## config.mk

```make
export PLATFORM = ihp-sg13g2
export DESIGN_NAME = atp_bill_pay_ctrl
export DESIGN_NICKNAME = d
export VERILOG_FILES = /design/src/rtl/atp_bill_pay_ctrl.sv
export SDC_FILE = /design/constraint.sdc
export NUM_CORES = 1
export LEC_CHECK = 0
export ABC_AREA = 1
export BUFFER_PORTS_ARGS = -buffer_cell sg13g2_buf_2
export CAP_MARGIN = 10
export CORE_MARGIN = 25
export CORE_UTILIZATION = 55
export CTS_CLUSTER_DIAMETER = 100
export DETAILED_ROUTE_END_ITERATION = 10
export PLACE_DENSITY_LB_ADDON = 0.2
export SYNTH_ARGS = -nofsm -noshare
export SYNTH_HDL_FRONTEND = slang
export SYNTH_SLANG_ARGS = --single-unit
export TNS_END_PERCENT = 5
```

## constraint.sdc

```tcl
create_clock -name clk -period 8.2 [get_ports clk]
set_input_delay 0.82 -clock clk [delete_from_list [all_inputs] [get_ports clk]]
set_output_delay 0.82 -clock clk [all_outputs]
set_load 0.02 [all_outputs]
```

## src/rtl/atp_bill_pay_ctrl.sv

```systemverilog
// Bill-payment kiosk controller: card session, PIN check, note acceptance,
// change computation, timeout/cancel handling and timed result display.
module atp_bill_pay_ctrl #(
    parameter int unsigned              CARD_W       = 8,
    parameter int unsigned              PIN_W        = 4,
    parameter int unsigned              AMT_W        = 16,
    parameter int unsigned              N_DENOM      = 4,
    parameter logic [N_DENOM*AMT_W-1:0] DENOM_VALUES = {16'd1000, 16'd500, 16'd100, 16'd50},
    parameter logic [PIN_W-1:0]         PIN_REF      = 4'b1010,
    parameter int unsigned              MAX_TRIES    = 3,
    parameter int unsigned              TIMEOUT_CYC  = 50,
    parameter int unsigned              HOLD_CYC     = 4
) (
    input  logic               clk,
    input  logic               reset,
    input  logic               card_inserted,
    input  logic [CARD_W-1:0]  card_data,
    input  logic [AMT_W-1:0]   bill_amount,
    input  logic               pin_valid,
    input  logic [PIN_W-1:0]   pin,
    input  logic [N_DENOM-1:0] note_in,
    input  logic               cancel,
    output logic [7:0]         display,
    output logic [AMT_W-1:0]   paid_total,
    output logic [AMT_W-1:0]   change_due,
    output logic               payment_success,
    output logic               payment_fail,
    output logic               payment_timeout
);

    localparam int unsigned SUM_W  = AMT_W + 3;
    localparam int unsigned TRY_W  = $clog2(MAX_TRIES + 1);
    localparam int unsigned TMR_W  = $clog2(TIMEOUT_CYC + 1);
    localparam int unsigned HOLD_W = $clog2(HOLD_CYC + 1);
    localparam logic [AMT_W-1:0] AMT_MAX = '1;

    typedef enum logic [7:0] {
        S_IDLE = 8'h00,
        S_CARD = 8'h01,
        S_PIN  = 8'h02,
        S_PAY  = 8'h03,
        S_OK   = 8'h04,
        S_FAIL = 8'h05,
        S_TMO  = 8'h06
    } state_t;

    state_t              state;
    logic                card_prev;
    logic [N_DENOM-1:0]  note_prev;
    logic [CARD_W-1:0]   card_lat;
    logic [AMT_W-1:0]    bill_lat;
    logic [TRY_W-1:0]    tries;
    logic [TMR_W-1:0]    timer;
    logic [HOLD_W-1:0]   hold;

    logic                card_rise;
    logic [N_DENOM-1:0]  note_rise;
    logic [SUM_W-1:0]    note_add;
    logic [SUM_W-1:0]    pay_sum;
    logic [AMT_W-1:0]    pay_sat;
    logic                activity;
    logic [TMR_W-1:0]    timer_n;
    logic                timeout;
    logic [TRY_W-1:0]    tries_n;

    // Edge detection, note value summation, saturation and timer/try increments
    always_comb begin
        card_rise = card_inserted & ~card_prev;
        note_rise = note_in & ~note_prev;
        note_add  = '0;
        for (int i = 0; i < int'(N_DENOM); i++) begin
            if (note_rise[i]) begin
                note_add = note_add + SUM_W'(DENOM_VALUES[i*AMT_W +: AMT_W]);
            end
        end
        pay_sum  = SUM_W'(paid_total) + note_add;
        pay_sat  = (pay_sum > SUM_W'(AMT_MAX)) ? AMT_MAX : pay_sum[AMT_W-1:0];
        activity = ((state == S_PIN) && pin_valid) || ((state == S_PAY) && (|note_rise));
        timer_n  = activity ? '0 : timer + TMR_W'(1);
        timeout  = (timer_n >= TMR_W'(TIMEOUT_CYC));
        tries_n  = tries + TRY_W'(1);
    end

    // Session FSM with registered display, totals and result flags
    always_ff @(posedge clk or posedge reset) begin
        if (reset) begin
            state           <= S_IDLE;
            display         <= 8'h00;
            paid_total      <= '0;
            change_due      <= '0;
            payment_success <= 1'b0;
            payment_fail    <= 1'b0;
            payment_timeout <= 1'b0;
            card_prev       <= 1'b0;
            note_prev       <= '0;
            card_lat        <= '0;
            bill_lat        <= '0;
            tries           <= '0;
            timer           <= '0;
            hold            <= '0;
        end else begin
            card_prev <= card_inserted;
            note_prev <= note_in;
            case (state)
                S_IDLE: begin
                    if (card_rise) begin
                        state      <= S_CARD;
                        display    <= S_CARD;
                        card_lat   <= card_data;
                        bill_lat   <= bill_amount;
                        paid_total <= '0;
                        change_due <= '0;
                        tries      <= '0;
                        timer      <= '0;
                    end
                end
                S_CARD: begin
                    if (card_lat == '0) begin
                        state        <= S_FAIL;
                        display      <= S_FAIL;
                        payment_fail <= 1'b1;
                        hold         <= '0;
                    end else begin
                        state   <= S_PIN;
                        display <= S_PIN;
                    end
                end
                S_PIN: begin
                    timer <= timer_n;
                    if (cancel) begin
                        state        <= S_FAIL;
                        display      <= S_FAIL;
                        payment_fail <= 1'b1;
                        change_due   <= paid_total;
                        hold         <= '0;
                    end else if (timeout) begin
                        state           <= S_TMO;
                        display         <= S_TMO;
                        payment_timeout <= 1'b1;
                        change_due      <= paid_total;
                        hold            <= '0;
                    end else if (pin_valid) begin
                        if (pin == PIN_REF) begin
                            state   <= S_PAY;
                            display <= S_PAY;
                        end else begin
                            tries <= tries_n;
                            if (tries_n >= TRY_W'(MAX_TRIES)) begin
                                state        <= S_FAIL;
                                display      <= S_FAIL;
                                payment_fail <= 1'b1;
                                hold         <= '0;
                            end
                        end
                    end
                end
                S_PAY: begin
                    timer      <= timer_n;
                    paid_total <= pay_sat;
                    if (cancel) begin
                        state        <= S_FAIL;
                        display      <= S_FAIL;
                        payment_fail <= 1'b1;
                        change_due   <= pay_sat;
                        hold         <= '0;
                    end else if (timeout) begin
                        state           <= S_TMO;
                        display         <= S_TMO;
                        payment_timeout <= 1'b1;
                        change_due      <= pay_sat;
                        hold            <= '0;
                    end else if (pay_sat >= bill_lat) begin
                        state           <= S_OK;
                        display         <= S_OK;
                        payment_success <= 1'b1;
                        change_due      <= pay_sat - bill_lat;
                        hold            <= '0;
                    end
                end
                S_OK, S_FAIL, S_TMO: begin
                    if (hold == HOLD_W'(HOLD_CYC - 1)) begin
                        state           <= S_IDLE;
                        display         <= S_IDLE;
                        payment_success <= 1'b0;
                        payment_fail    <= 1'b0;
                        payment_timeout <= 1'b0;
                    end else begin
                        hold <= hold + HOLD_W'(1);
                    end
                end
                default: begin
                    state   <= S_IDLE;
                    display <= S_IDLE;
                end
            endcase
        end
    end

endmodule

```

==> out/results.tsv <==
metric	value	unit
status	finished, violations left	
failing checks	max-fanout violations	
Worst-Margin Slew	287	ps
initial antenna violation count	0	
CP required	8410	ps
# nets final	786	
Core Area	15700	um2
Yosys reg bits	78	
xor/xnor share of the synthesized area	4.74	%
Initial Util	56.3	%
fin. max-slew vios	0	
Final setup violation count	0	
Seq pwr share	47.3	%
Sw Pwr	526	uW
DRC Markers	0	
Power Internal	1.06	mW
RSZ-0062 raised after global routing	false	
max cap viols	0	
critical path's most frequent cell	nand2_2	
Clock Skew	5.02	ps
Primary FF master, synth	dfrbpq_1	
P&R area growth vs syn	11.7	%
Synth area leaders	dfrbpq_1 43%, nand2_1 11%, o21ai_1 5.4%, nor2_1 5.4%, inv_1 5.1%	
CTS tree	done	
wire per inst	24.2	um
postcts setup bufs	0	
number of routed nets with antenna violations	0	
largest net degree at the start of global routing	17	
Sink Count	78	
worst min path class	register to register	
pwr dens	160	nW/um2
Max transition margin	88.5	%
Slowest Stage Delay on Critical Path	230	ps
Tapcells	0	
Metal2 usage	18.8	%
Reg clk slew, reported paths	30	ps
yosys warns	1	
setup TNS	0	ps
final hold vios	0	
number of diodes	0	
cts hold-fix bufs	0	
commonest non-fill, non-tap cell in the layout	nand2_1	
GRT Util Overall	8.03	%
Critical Path End Type	register	
via/cell ratio	5.87	
Worst Hold Depth	2	
Seq/Total Area, Yosys	43.1	%
Post-Synthesis Cells	647	
Design Power	1.59	mW
crit path max fanout	8	
pins over their fanout limit	1	
CP max-delay cell	nor2b_2	
CP Class	primary input to register	
H-tree Lvls	4	
Metal3 usage	13.8	%
Mapped Avg Cell Area	13.7	um2
Clk pwr share	15.7	%
gr ovfl total	0	
DRT Pass-1 Iters	5	
Switching Fraction	33.2	%
Leak	412	nW
Root Driver	buf_4	
minimum clock period	4340	ps
area leader, netlist	dfrbpq_1	
first-pass GRT wire length	28.7	mm
FF-to-FF path depth	39	
Compound-Gate Fraction of Synth Area	12.6	%
Metal3 WL	8.57	mm
vias in the first global route	4575	
Die Y	177	um
most frequent cells in the layout	132 x nand2_1, 85 x inv_1, 78 x dfrbpq_1, 74 x buf_2, 66 x nor2_1	
share of cells above drive strength 1	17.1	%
fin crit share	53.0	%
logic gate share of total power	37.0	%
Rows	33	
Die Footprint	31300	um2
DPL Wire Length	14.9	mm
largest buffer count on any clock path	2	
Num CTS Buffers	17	
post-synth top area share	43.1	%
IO Port Bufs	74	
Placer Congestion	0.511	
CP Data Arrival Time	4550	ps
gr busiest metal	Metal2	
Ports	80	
Hold Startpoint	hold[2]$_DFFE_PP0P_	
Iteration-0 DRC Markers	266	
insertion delay to the later sink of the worst-skew pair	340	ps
via count	4395	
Critical R2R Capture	change_due[5]$_DFFE_PP0P_	
GRT Metal4 Usage	0.129	%
end point of the worst hold path	hold[2]$_DFFE_PP0P_	
critical path launch point type	primary input	
synth unique cells	34	
mux contribution to synthesized area	3.68	%
Resized Gates After CTS	0	
final wirelength	18.1	mm
Cell Area, Synth	8870	um2
r2r setup slk	4270	ps
Simple-Gate Fraction of Synth Area	27.3	%
largest family of logic cells by synthesized area	simple AND/OR/NAND/NOR gates	
Worst VDD drop	2.50	mV
RR Startpoint	note_prev[3]$_DFF_PP0_	
routed length on Metal2	8.64	mm
Metal4 WL	884	um
max frequency	230	MHz
Die Wd	177	um
-- worst max path at each step --
| stage | slack (ps) | start | cells after the start | endpoint |
|---|---|---|---|---|
| finish | 3860 | note_in[3] | 40 | change_due[5]$_DFFE_PP0P_ |
| CTS | 3930 | note_in[3] | 40 | change_due[4]$_DFFE_PP0P_ |
| global placement | 3800 | note_in[3] | 41 | change_due[6]$_DFFE_PP0P_ |
| floorplan | 4550 | note_in[3] | 41 | change_due[8]$_DFFE_PP0P_ |
| global route | 3530 | note_in[3] | 40 | change_due[5]$_DFFE_PP0P_ |
| detailed placement | 3580 | note_in[3] | 40 | change_due[4]$_DFFE_PP0P_ |
-- cells in the mapped netlist, types with 10 or more instances --
| library cell | instances |
|---|---|
| nand2_1 | 132 |
| inv_1 | 83 |
| dfrbpq_1 | 78 |
| nor2_1 | 66 |
| o21ai_1 | 53 |
| a21oi_1 | 39 |
| nand2_2 | 26 |
| xnor2_1 | 25 |
| nand3_1 | 19 |
| mux2_1 | 18 |
| buf_1 | 17 |
| nand2b_1 | 12 |
| nor2b_1 | 12 |
| nor3_1 | 10 |
-- state kept, by name, indices dropped and copies added, names as in the netlist --
name	flops
bill_lat	16
change_due	16
note_prev	4
state	3
card_lat	8
payment_timeout	1
card_prev	1
payment_fail	1
tries	2
hold	3
timer	6
payment_success	1
paid_total	16
-- metal layers --
metal | up-vias | part of all wire [%]
Metal1 | 2327 | -
Metal2 | 1916 | 48
Metal3 | 148 | 47
Metal4 | 4 | 4.9
Metal5 | - | 0.19
-- power groups by stage --
stage / sequential, mW / combinational, mW / clock [mW]
finish: 0.750 / 0.588 / 0.249
floorplan: 0.767 / 0.441 / 0
global placement: 0.753 / 0.566 / 0
detailed placement: 0.757 / 0.583 / 0
CTS: 0.751 / 0.587 / 0.252
global route: 0.763 / 0.658 / 0.270
-- final cells by class --
| class | instances | area [um2] |
|---|---|---|
| fillers | 872 | 5840 |
| tie cells | 5 | 36.3 |
| flip-flops and latches | 78 | 3820 |
| clock inverters | 2 | 10.9 |
| clock buffers | 17 | 392 |
| repair buffers | 103 | 882 |
| multi-input cells | 458 | 4290 |
| inverters | 86 | 477 |
-- logic make-up (layout without fill, tap and decap cells) --
family / Yosys count / after routing
AND/OR/NAND/NOR: 297 / 297
buffers and inverters: 110 / 208
multiplexers: 18 / 18
flip-flops: 78 / 78
XOR/XNOR: 29 / 29
AO/OA/AOI/OAI: 114 / 114
other: 1 / 5
-- worst max-delay path, delay by kind of cell --
family	cells	cell delay, ps
AO/OA/AOI/OAI	3	360
XOR/XNOR	3	460
buffers and inverters	4	560
AND/OR/NAND/NOR	30	2380
-- per-stage QoR --
stage	instance area (um2)	hold slack (ps)	worst slack [ps]	std cells	utilization [%]
after floorplan	8900	249	4550	651	-
after global placement	9510	262	3800	730	60.4
after detailed placement	9510	265	3580	730	60.4
after CTS	9910	276	3930	749	62.9
after global routing	9910	292	3530	749	62.9
final	9910	274	3860	749	62.9
Note: power is estimated with default switching activity, not from simulation.
